--- src/rtl/mem_stage.sv ---
// mem_stage: pipeline memory-access stage.
// Issues one load/store per instruction over a req/ack port and emits a writeback strobe.
module mem_stage #(
  parameter int DATA_W  = 32,
  parameter int ADDR_W  = 10,
  parameter int TIMEOUT = 255
) (
  input  logic              clk,
  input  logic              rst,
  input  logic              ex_valid,
  input  logic [DATA_W-1:0] rd_in,
  input  logic [DATA_W-1:0] rb_in,
  input  logic [7:0]        ctrl_ex,
  output logic              stall,
  output logic              mem_req,
  output logic              mem_we,
  output logic [ADDR_W-1:0] mem_addr,
  output logic [DATA_W-1:0] mem_wdata,
  input  logic [DATA_W-1:0] mem_rdata,
  input  logic              mem_ack,
  output logic              wb_valid,
  output logic              wb_en,
  output logic [4:0]        wb_reg,
  output logic [DATA_W-1:0] wb_data,
  output logic              err
);

  typedef enum logic {
    S_IDLE,
    S_ACCESS
  } state_t;

  // The abort fires on the last permitted wait cycle, so the request
  // is visible for exactly TIMEOUT cycles when no ack ever arrives.
  localparam logic [7:0] LP_CNT_LAST = 8'(TIMEOUT - 1);

  state_t              r_state;
  logic [7:0]          r_cnt;
  logic                r_req;
  logic                r_we;
  logic [ADDR_W-1:0]   r_addr;
  logic [DATA_W-1:0]   r_wdata;
  logic [DATA_W-1:0]   r_rd;
  logic [4:0]          r_reg;
  logic                r_en;
  logic                r_wb_valid;
  logic                r_wb_en;
  logic [4:0]          r_wb_reg;
  logic [DATA_W-1:0]   r_wb_data;
  logic                r_err;

  logic w_mrd;
  logic w_mwr;
  logic w_illegal;
  logic w_misal;
  logic w_accept;

  // Decode of the incoming control word and accept condition
  always_comb begin
    w_mrd     = ctrl_ex[0];
    w_mwr     = ctrl_ex[1];
    w_illegal = w_mrd & w_mwr;
    w_misal   = (w_mrd | w_mwr) & (rd_in[1:0] != 2'b00);
    w_accept  = ex_valid & (r_state == S_IDLE);
  end

  // Access FSM: accept, memory handshake, timeout abort and writeback
  always_ff @(posedge clk or posedge rst) begin
    if (rst) begin
      r_state    <= S_IDLE;
      r_cnt      <= '0;
      r_req      <= 1'b0;
      r_we       <= 1'b0;
      r_addr     <= '0;
      r_wdata    <= '0;
      r_rd       <= '0;
      r_reg      <= '0;
      r_en       <= 1'b0;
      r_wb_valid <= 1'b0;
      r_wb_en    <= 1'b0;
      r_wb_reg   <= '0;
      r_wb_data  <= '0;
      r_err      <= 1'b0;
    end else begin
      r_wb_valid <= 1'b0;
      unique case (r_state)
        S_IDLE: begin
          if (w_accept) begin
            r_rd  <= rd_in;
            r_reg <= ctrl_ex[7:3];
            r_en  <= ctrl_ex[2];
            if (w_illegal || w_misal) begin
              r_err      <= 1'b1;
              r_wb_valid <= 1'b1;
              r_wb_en    <= 1'b0;
              r_wb_reg   <= ctrl_ex[7:3];
              r_wb_data  <= rd_in;
            end else if (w_mrd || w_mwr) begin
              r_state <= S_ACCESS;
              r_cnt   <= '0;
              r_req   <= 1'b1;
              r_we    <= w_mwr;
              r_addr  <= rd_in[ADDR_W+1:2];
              r_wdata <= rb_in;
            end else begin
              r_wb_valid <= 1'b1;
              r_wb_en    <= ctrl_ex[2];
              r_wb_reg   <= ctrl_ex[7:3];
              r_wb_data  <= rd_in;
            end
          end
        end
        S_ACCESS: begin
          if (mem_ack) begin
            r_state    <= S_IDLE;
            r_req      <= 1'b0;
            r_wb_valid <= 1'b1;
            r_wb_reg   <= r_reg;
            if (r_we) begin
              r_wb_en   <= 1'b0;
              r_wb_data <= r_rd;
            end else begin
              r_wb_en   <= r_en;
              r_wb_data <= mem_rdata;
            end
          end else if (r_cnt == LP_CNT_LAST) begin
            r_state    <= S_IDLE;
            r_req      <= 1'b0;
            r_err      <= 1'b1;
            r_wb_valid <= 1'b1;
            r_wb_en    <= 1'b0;
            r_wb_reg   <= r_reg;
            r_wb_data  <= r_rd;
          end else begin
            r_cnt <= r_cnt + 8'd1;
          end
        end
        default: r_state <= S_IDLE;
      endcase
    end
  end

  assign stall     = (r_state == S_ACCESS);
  assign mem_req   = r_req;
  assign mem_we    = r_we;
  assign mem_addr  = r_addr;
  assign mem_wdata = r_wdata;
  assign wb_valid  = r_wb_valid;
  assign wb_en     = r_wb_en;
  assign wb_reg    = r_wb_reg;
  assign wb_data   = r_wb_data;
  assign err       = r_err;

endmodule

--- config.mk ---
export PLATFORM = ihp-sg13g2
export DESIGN_NAME = mem_stage
export DESIGN_NICKNAME = d
export VERILOG_FILES = /design/src/rtl/mem_stage.sv
export SDC_FILE = /design/constraint.sdc
export NUM_CORES = 1
export LEC_CHECK = 0
export BUFFER_PORTS_ARGS = -buffer_cell sg13g2_buf_2
export CAP_MARGIN = 40
export CORE_MARGIN = 20
export CORE_UTILIZATION = 29
export CTS_BUF_LIST = sg13g2_buf_4 sg13g2_buf_8
export DETAILED_ROUTE_END_ITERATION = 6
export GPL_TIMING_DRIVEN = 1
export PLACE_DENSITY = 0.53
export SKIP_LAST_GASP = 1
export SLEW_MARGIN = 15
export SYNTH_ARGS = -nofsm -noshare
export SYNTH_HDL_FRONTEND = slang
export SYNTH_SLANG_ARGS = --single-unit
--- constraint.sdc ---
create_clock -name clk -period 4 [get_ports clk]
set_input_delay 1 -clock clk [delete_from_list [all_inputs] [get_ports clk]]
set_output_delay 1 -clock clk [all_outputs]
set_load 0.01 [all_outputs]
==> results of run 1 <==
[cells in the final DEF (no fill, tap or decap), types with 6 or more instances in the layout]
master,count
sg13g2_o21ai_1,8
sg13g2_nand3_1,9
sg13g2_a21oi_1,6
sg13g2_buf_1,50
sg13g2_dfrbpq_1,131
sg13g2_nor2_1,7
sg13g2_buf_8,49
sg13g2_inv_1,11
sg13g2_buf_2,194
sg13g2_mux2_1,189
[area by class of cell]
type                    count  area [sq um]
repair buffers            245          2140
inverters                   8          43.5
clock inverters             3          16.3
clock buffers              49          1160
multi-input cells         250          4020
fillers                  2226         22700
flip-flops and latches    131          6420
[power by group through the flow]
| stage | Combinational [W] | Sequential [W] | Clock (W) |
|---|---|---|---|
| after global placement | 0.000601 | 0.00223 | 0 |
| after floorplan | 0.000333 | 0.00225 | 0 |
| final | 0.000598 | 0.00222 | 0.00133 |
| after CTS | 0.000612 | 0.00223 | 0.00135 |
| after detailed placement | 0.000613 | 0.00223 | 0 |
| after global routing | 0.000654 | 0.00225 | 0.00142 |
[cell families (layout without fill, tap and decap cells)]
group,after synthesis,in the layout,synth area share (%)
muxes,189,189,31.7
xor gates and xnor gates,1,1,0.134
buffers and inverters,37,305,3.59
DFF,131,131,59.3
and+or+nand+nor,38,38,3.25
AOI/OAI and AO/OA,22,22,2.04
[cells in the mapped netlist]
library cell and n:
sg13g2_nor2_1 7, sg13g2_buf_1 17, sg13g2_nand3b_1 2, sg13g2_a21o_1 2, sg13g2_inv_1 8, sg13g2_nand4_1 1, sg13g2_and2_1 3, sg13g2_buf_2 6
sg13g2_nor2b_1 3, sg13g2_nand2b_1 3, sg13g2_nor3_1 3, sg13g2_and4_1 1, sg13g2_buf_16 2, sg13g2_mux2_1 189, sg13g2_a221oi_1 1, sg13g2_o21ai_1 8
sg13g2_a22oi_1 5, sg13g2_or3_1 1, sg13g2_buf_8 2, sg13g2_nor4_1 1, sg13g2_or4_1 1, sg13g2_dfrbpq_1 131, sg13g2_nand2_1 3, sg13g2_nand3_1 9
sg13g2_buf_4 2, sg13g2_a21oi_1 6, sg13g2_xor2_1 1
[through the flow]
step / worst slack [ns] / power, W / cell area, sq um / utilization, %
after CTS: 1.78 / 0.00419 / 13800 / 37.8
after global routing: 1.70 / 0.00432 / 13800 / 37.8
after detailed placement: 1.45 / 0.00285 / 12600 / 34.6
final: 1.81 / 0.00415 / 13800 / 37.8
after floorplan: 0.553 / 0.00258 / 10800 / -
after global placement: 1.51 / 0.00283 / 12600 / 34.6
[tightest hold or removal path, cell delays in order, from the launching register on]
cell	delay, ns
sg13g2_dfrbpq_1	0.18
sg13g2_nand3b_1	0.05
sg13g2_o21ai_1	0.04
[metal layers]
metal / up-vias / share of wire (%)
Metal5: - / 0
Metal4: 0 / 1.0
Metal3: 21 / 45
Metal2: 1877 / 54
Metal1: 2149 / -
[worst paths after layout]
kind / startpoint / to / cells after the start
max: ctrl_ex[0] / wb_data[12]$_DFFE_PP0P_ / 7
min: mem_req$_DFFE_PP0P_ / mem_req$_DFFE_PP0P_ / 2
max reg2reg: r_cnt[5]$_DFFE_PP0P_ / wb_data[12]$_DFFE_PP0P_ / 7
min reg2reg: mem_req$_DFFE_PP0P_ / mem_req$_DFFE_PP0P_ / 2
max in group asynchronous: rst / mem_wdata[26]$_DFFE_PP0P_ / 6
min in group asynchronous: rst / wb_data[18]$_DFFE_PP0P_ / 2
==> out/qor.log, run 1 <==
INFO  finish         diodes=0
INFO  run_status     outcome=finished, violations left
INFO  global_routing grt_overflow_total=0
INFO  sta            drv_fanout=1
INFO  critical_path  start_kind=input pin
INFO  critical_path  cp_common_cell=sg13g2_buf_1
INFO  critical_path  max_stage_delay=0.25ns
INFO  finish         area_delta_synth_final=27.4%
INFO  clocking       cts_num_sinks=131
INFO  critical_path  worst_ep_required_time=4.18ns
INFO  run            max_cap_violations=0
INFO  pwr            clock_power_share=32.1%
INFO  routing        metal2Wirelength=13200microns
INFO  logic_synthesis yosys_register_bits=131
INFO  routing        drt-wirelength-per-cell=35.5microns
INFO  sta            fmax=0.457GHz
INFO  critical_path  worstPathBufferInverterCount=4
INFO  hold_path      hold_path_class=reg2reg
INFO  placement      port_buffers=192
INFO  global_routing vias_in_the_first_global_route=4719
INFO  logic_synthesis post_synthesis_net_count=526
INFO  placement      dp_cells=634
INFO  global_routing grt.metal2_usage=15.0%
INFO  critical_path  worstSetupEndpointType=flop
INFO  finish         layout.nets=793
INFO  critical_path  path_delay_family=buffers and inverters
INFO  clocking       tritoncts=done
INFO  clocking       clock_buffer_count_from_cts=49
INFO  placement      place.detailed.hpwl=19400microns
INFO  sta            setup_violations=0
INFO  run_status     violations_in_the_final_reports=max-fanout violations
INFO  routing        ant_nets=0
INFO  routing        detail_route.first_pass.iterations=4
INFO  critical_path  crit_path_top_delay_cell=sg13g2_buf_1
INFO  logic_synthesis synth.yosys.seq_area_share=59.3%
INFO  floorplanning  chip_height=233microns
INFO  clocking       clkTransAtPathRegs=0.02ns
INFO  sta            final_hold_viol_count=0
INFO  clocking       post-cts-setup-buffers=0
INFO  sta            final_max_slew_viol_count=0
INFO  global_routing grt_pass1_wl=36300microns
INFO  finish         finalNonFillerCells=686
INFO  global_routing gr-usage-metal3=9.47%
INFO  global_routing grt.busiest_layer=Metal2
INFO  floorplanning  tapCellCount=0
INFO  sta            layout_worst_path_cycle_share=54.7%
INFO  sta            final.setup.tns=0ns
INFO  floorplanning  io-pin-count=193
INFO  logic_synthesis synth.distinct_cells=27
INFO  global_routing antenna_found_initial=0
INFO  global_routing grt_usage=5.98%
INFO  logic_synthesis yosysWarningCount=1
INFO  critical_path  regToRegSetupSlack=2.02ns
INFO  logic_synthesis syn_area=0.0108sqmm
INFO  clocking       cts_max_path_buffers=3
INFO  routing        post-route-drc-count=0
INFO  critical_path  timing.critical_path.arrival=2.36ns
INFO  sta            fin_skew=0.00615ns
INFO  sta            rsz0062_at_grt=false
INFO  routing        post_drt_via_cell_ratio=5.90
INFO  pwr            switching_power=0.000792W
INFO  logic_synthesis synthTopCellsByArea=sg13g2_dfrbpq_1 (59%), sg13g2_mux2_1 (32%), sg13g2_buf_1 (1.1%)
INFO  routing        wl_metal4=255microns
INFO  floorplanning  floorplan.core_area=0.0365sqmm
INFO  pwr            intPower=0.00336W
INFO  logic_synthesis postSynthAreaPerCell=25.9squm
INFO  global_routing grt.metal4_usage=0%
INFO  pwr            vdd_ir_drop_max=0.00291V
INFO  pwr            combinationalPowerShare=14.4%
INFO  logic_synthesis synthesis.instances=418
INFO  sta            tightest_slew=0.466ns
INFO  sta            relSlewSlack=81.4%
INFO  placement      global_placer_s_final_weighted_congestion=0.567
INFO  critical_path  timing_worst_setup_path_type=in2reg
INFO  routing        metal3_wirelength=10800microns
INFO  pwr            fraction_of_power_spent_switching_nets=19.1%
INFO  clocking       cts_hold_repair.buffers=0
INFO  floorplanning  rows=50
INFO  pwr            leakage=1520nW
INFO  finish         drive_gt1_share=35.6%
INFO  pwr            power_density=301mW/mm^2
INFO  routing        dr_vias=4047
INFO  critical_path  critical_path.cell_chain=buf_2 > xor2_1 > a221oi_1 > buf_1 > buf_1 > buf_1 > mux2_1
INFO  logic_synthesis yosysTopAreaCellShare=59.3%
INFO  routing        detail_route.wirelength=24300microns
INFO  sta            post-route-min-period=2.19ns
INFO  routing        drt_iter0_drc=94
INFO  global_routing maximum_number_of_pins_on_one_net_before_global_route_repair=17
INFO  floorplanning  floorplan.initialDensity=29.7%
INFO  floorplanning  die_area=0.0544sqmm
INFO  clocking       cts_root_buf=sg13g2_buf_8
INFO  clocking       cts_htree_levels=5
INFO  logic_synthesis netlist.top_cell.by_area=sg13g2_dfrbpq_1
INFO  sta            whs=0.310ns
INFO  clocking       clk-insertion-delay-late=0.30ns
INFO  clocking       cts_resized=0
INFO  critical_path  critical_path_peak_fanout=8
INFO  floorplanning  die-width=233microns
INFO  pwr            sequentialPowerShare=53.5%
Note: power is estimated with default switching activity, not from simulation.
==> run 2, diff against run 1 <==
Settings changed: PLACE_DENSITY 0.53 to 0.55.
Clock period 4 ns to 1.9 ns, I/O delays scaled along.
==> run 2 against run 1 <==
The run still ends with max-fanout violations unresolved. Wire length is 1.2% lower. Worst setup slack worse by 1.6 ns. Global-route usage is 0.051 points lower. Worst hold slack better by 0.0029 ns. Clock power is 110% higher. Cell count is 1.6% higher. Via count is 1.4% higher. First-iteration DRC count is 46% higher. Sequential cell count stayed put. Die area stayed put. Cell area is 1.1% higher. Sequential share of layout area is 0.49 points lower. Critical endpoint is now wb_data[22]$_DFFE_PP0P_. Highest routed layer unchanged.
==> out/qor.log, run 2 (same netlist as run 1, synthesis figures left out) <==
INFO  run_status     outcome=finished, violations left
INFO  run_status     violations_in_the_final_reports=max-fanout violations
INFO  pwr            vdd_ir_drop_max=0.00552V
INFO  finish         final_cell_mix=sg13g2_buf_2 (198), sg13g2_mux2_1 (189), sg13g2_dfrbpq_1 (131), sg13g2_buf_1 (53), sg13g2_buf_8 (52)
INFO  sta            fmax=0.594GHz
INFO  placement      global_placer_s_final_weighted_congestion=0.571
INFO  routing        detail_route.wirelength=24000microns
INFO  routing        detail_route.first_pass.iterations=4
INFO  sta            drv_fanout=1
INFO  finish         layout.nets=804
INFO  routing        ant_nets=0
INFO  placement      port_buffers=192
INFO  pwr            leakage=1520nW
INFO  finish         finish.utilization=38.2%
INFO  sta            final_max_slew_viol_count=0
INFO  critical_path  critical_path_peak_fanout=8
INFO  clocking       cts_htree_levels=5
INFO  run            max_cap_violations=0
INFO  global_routing vias_in_the_first_global_route=4785
INFO  routing        post_drt_via_cell_ratio=5.89
INFO  pwr            clock_power_share=32.0%
INFO  pwr            fraction_of_power_spent_switching_nets=19.0%
INFO  floorplanning  floorplan.initialDensity=29.7%
INFO  pwr            combinationalPowerShare=14.6%
INFO  critical_path  critical_path.cell_chain=nand3_1 > or3_1 > a221oi_1 > buf_2 > buf_1 > mux2_1
INFO  critical_path  timing.critical_path.arrival=1.87ns
INFO  sta            post-route-min-period=1.68ns
INFO  global_routing grt.metal4_usage=0%
INFO  sta            relSlewSlack=89.4%
INFO  critical_path  max_stage_delay=0.27ns
INFO  clocking       cts_root_buf=sg13g2_buf_8
INFO  routing        post-route-drc-count=0
INFO  global_routing gr-usage-metal3=10.0%
INFO  clocking       clkTransAtPathRegs=0.02ns
INFO  sta            tightest_slew=0.265ns
INFO  global_routing grt.busiest_layer=Metal2
INFO  critical_path  crit_path_top_delay_cell=sg13g2_or3_1
INFO  sta            setup_violations=0
INFO  critical_path  path_delay_family=simple AND/OR/NAND/NOR gates
INFO  pwr            switching_power=0.00167W
INFO  routing        metal3_wirelength=11400microns
INFO  clocking       cts_max_path_buffers=3
INFO  floorplanning  die_area=0.0544sqmm
INFO  critical_path  crit_path_start=r_cnt[3]$_DFFE_PP0P_
INFO  critical_path  start_kind=flop
INFO  pwr            intPower=0.00709W
INFO  sta            final_hold_viol_count=0
INFO  clocking       post-cts-setup-buffers=0
INFO  critical_path  worstPathBufferInverterCount=2
INFO  finish         drive_gt1_share=36.3%
INFO  hold_path      hold_path_class=reg2reg
INFO  global_routing grt_pass1_wl=35800microns
INFO  global_routing grt.metal2_usage=14.1%
INFO  floorplanning  tapCellCount=0
INFO  floorplanning  chip_height=233microns
INFO  clocking       cts_hold_repair.buffers=0
INFO  global_routing grt_usage=5.93%
INFO  placement      place.detailed.hpwl=19100microns
INFO  hold_path      startpoint_of_the_worst_hold_path=wb_data[10]$_DFFE_PP0P_
INFO  routing        wl_metal4=241microns
INFO  pwr            sequentialPowerShare=53.4%
INFO  clocking       clock_buffer_count_from_cts=49
INFO  sta            fin_skew=0.0144ns
INFO  routing        drt_iter0_drc=137
INFO  global_routing grt_overflow_total=0
INFO  finish         diodes=0
INFO  global_routing antenna_found_initial=0
INFO  pwr            power_density=628mW/mm^2
INFO  clocking       cts_num_sinks=131
INFO  clocking       cts_resized=0
INFO  critical_path  worst_ep_required_time=2.08ns
INFO  sta            rsz0062_at_grt=false
INFO  critical_path  timing_worst_setup_path_type=reg2reg
INFO  sta            layout_worst_path_cycle_share=88.6%
INFO  floorplanning  rows=50
INFO  routing        drt-wirelength-per-cell=34.5microns
INFO  clocking       tritoncts=done
INFO  floorplanning  die-width=233microns
INFO  critical_path  worstSetupEndpointType=flop
INFO  critical_path  worstReg2RegStart=r_cnt[3]$_DFFE_PP0P_
INFO  sta            final.setup.tns=0ns
INFO  floorplanning  floorplan.core_area=0.0365sqmm
INFO  global_routing maximum_number_of_pins_on_one_net_before_global_route_repair=17
INFO  finish         mostFrequentLayoutCell=sg13g2_buf_2
INFO  finish         area_delta_synth_final=28.7%
INFO  routing        dr_vias=4103
INFO  floorplanning  io-pin-count=193
INFO  routing        metal2Wirelength=12400microns
INFO  clocking       clk-insertion-delay-late=0.31ns
==> run 2: cell types whose count changed in the layout (fill, tap and decap cells not counted) <==
cell and change:
sg13g2_buf_4 +1, sg13g2_buf_1 +3, sg13g2_buf_8 +3, sg13g2_inv_2 +1, sg13g2_buf_2 +4, sg13g2_inv_1 -1
==> run 2: final cells by class <==
class                      count  area, sq um
sequential                   131         6420
clock inverter                 3         16.3
timing repair buffer         256         2280
clock buffer                  49         1160
fill                        2224        22500
inverter                       8         45.4
multi-input combinational    250         4020
==> run 2: worst paths after layout <==
path / to / cells past startpoint / slack [ns]
min: wb_data[10]$_DFFE_PP0P_ / 1 / 0.31
max reg2reg: wb_data[22]$_DFFE_PP0P_ / 6 / 0.22
min in group asynchronous: r_rd[28]$_DFFE_PP0P_ / 3 / 0.58
min reg2reg: wb_data[10]$_DFFE_PP0P_ / 1 / 0.31
max: wb_data[22]$_DFFE_PP0P_ / 6 / 0.22
max in group asynchronous: r_rd[5]$_DFFE_PP0P_ / 4 / 0.86
==> run 2: routing by layer <==
metal	vias to the layer above	share of wire (%)
Metal5	-	0
Metal4	0	1.0
Metal3	38	48
Metal2	1896	51
Metal1	2169	-
==> run 2: stage by stage <==
step                cell area, sq um  hold WS, ns  std cells  worst slack [ns]  total power, W
floorplan                      10800        0.297        418            0.0714         0.00542
global placement               12800        0.300        645             0.197         0.00598
detailed placement             12800        0.303        645             0.156         0.00601
CTS                            13900        0.312        697             0.204         0.00885
global route                   13900        0.295        697            0.0383         0.00912
finish                         13900        0.313        697             0.217         0.00875
==> run 2: power by group through the flow <==
stage | Sequential [W] | Combinational (W) | Clock [W]
6_report | 0.00468 | 0.00128 | 0.00280
2_1_floorplan | 0.00471 | 0.000701 | 0
5_1_grt | 0.00473 | 0.00139 | 0.00300
3_3_place_gp | 0.00469 | 0.00129 | 0
3_5_place_dp | 0.00471 | 0.00130 | 0
4_1_cts | 0.00468 | 0.00130 | 0.00286
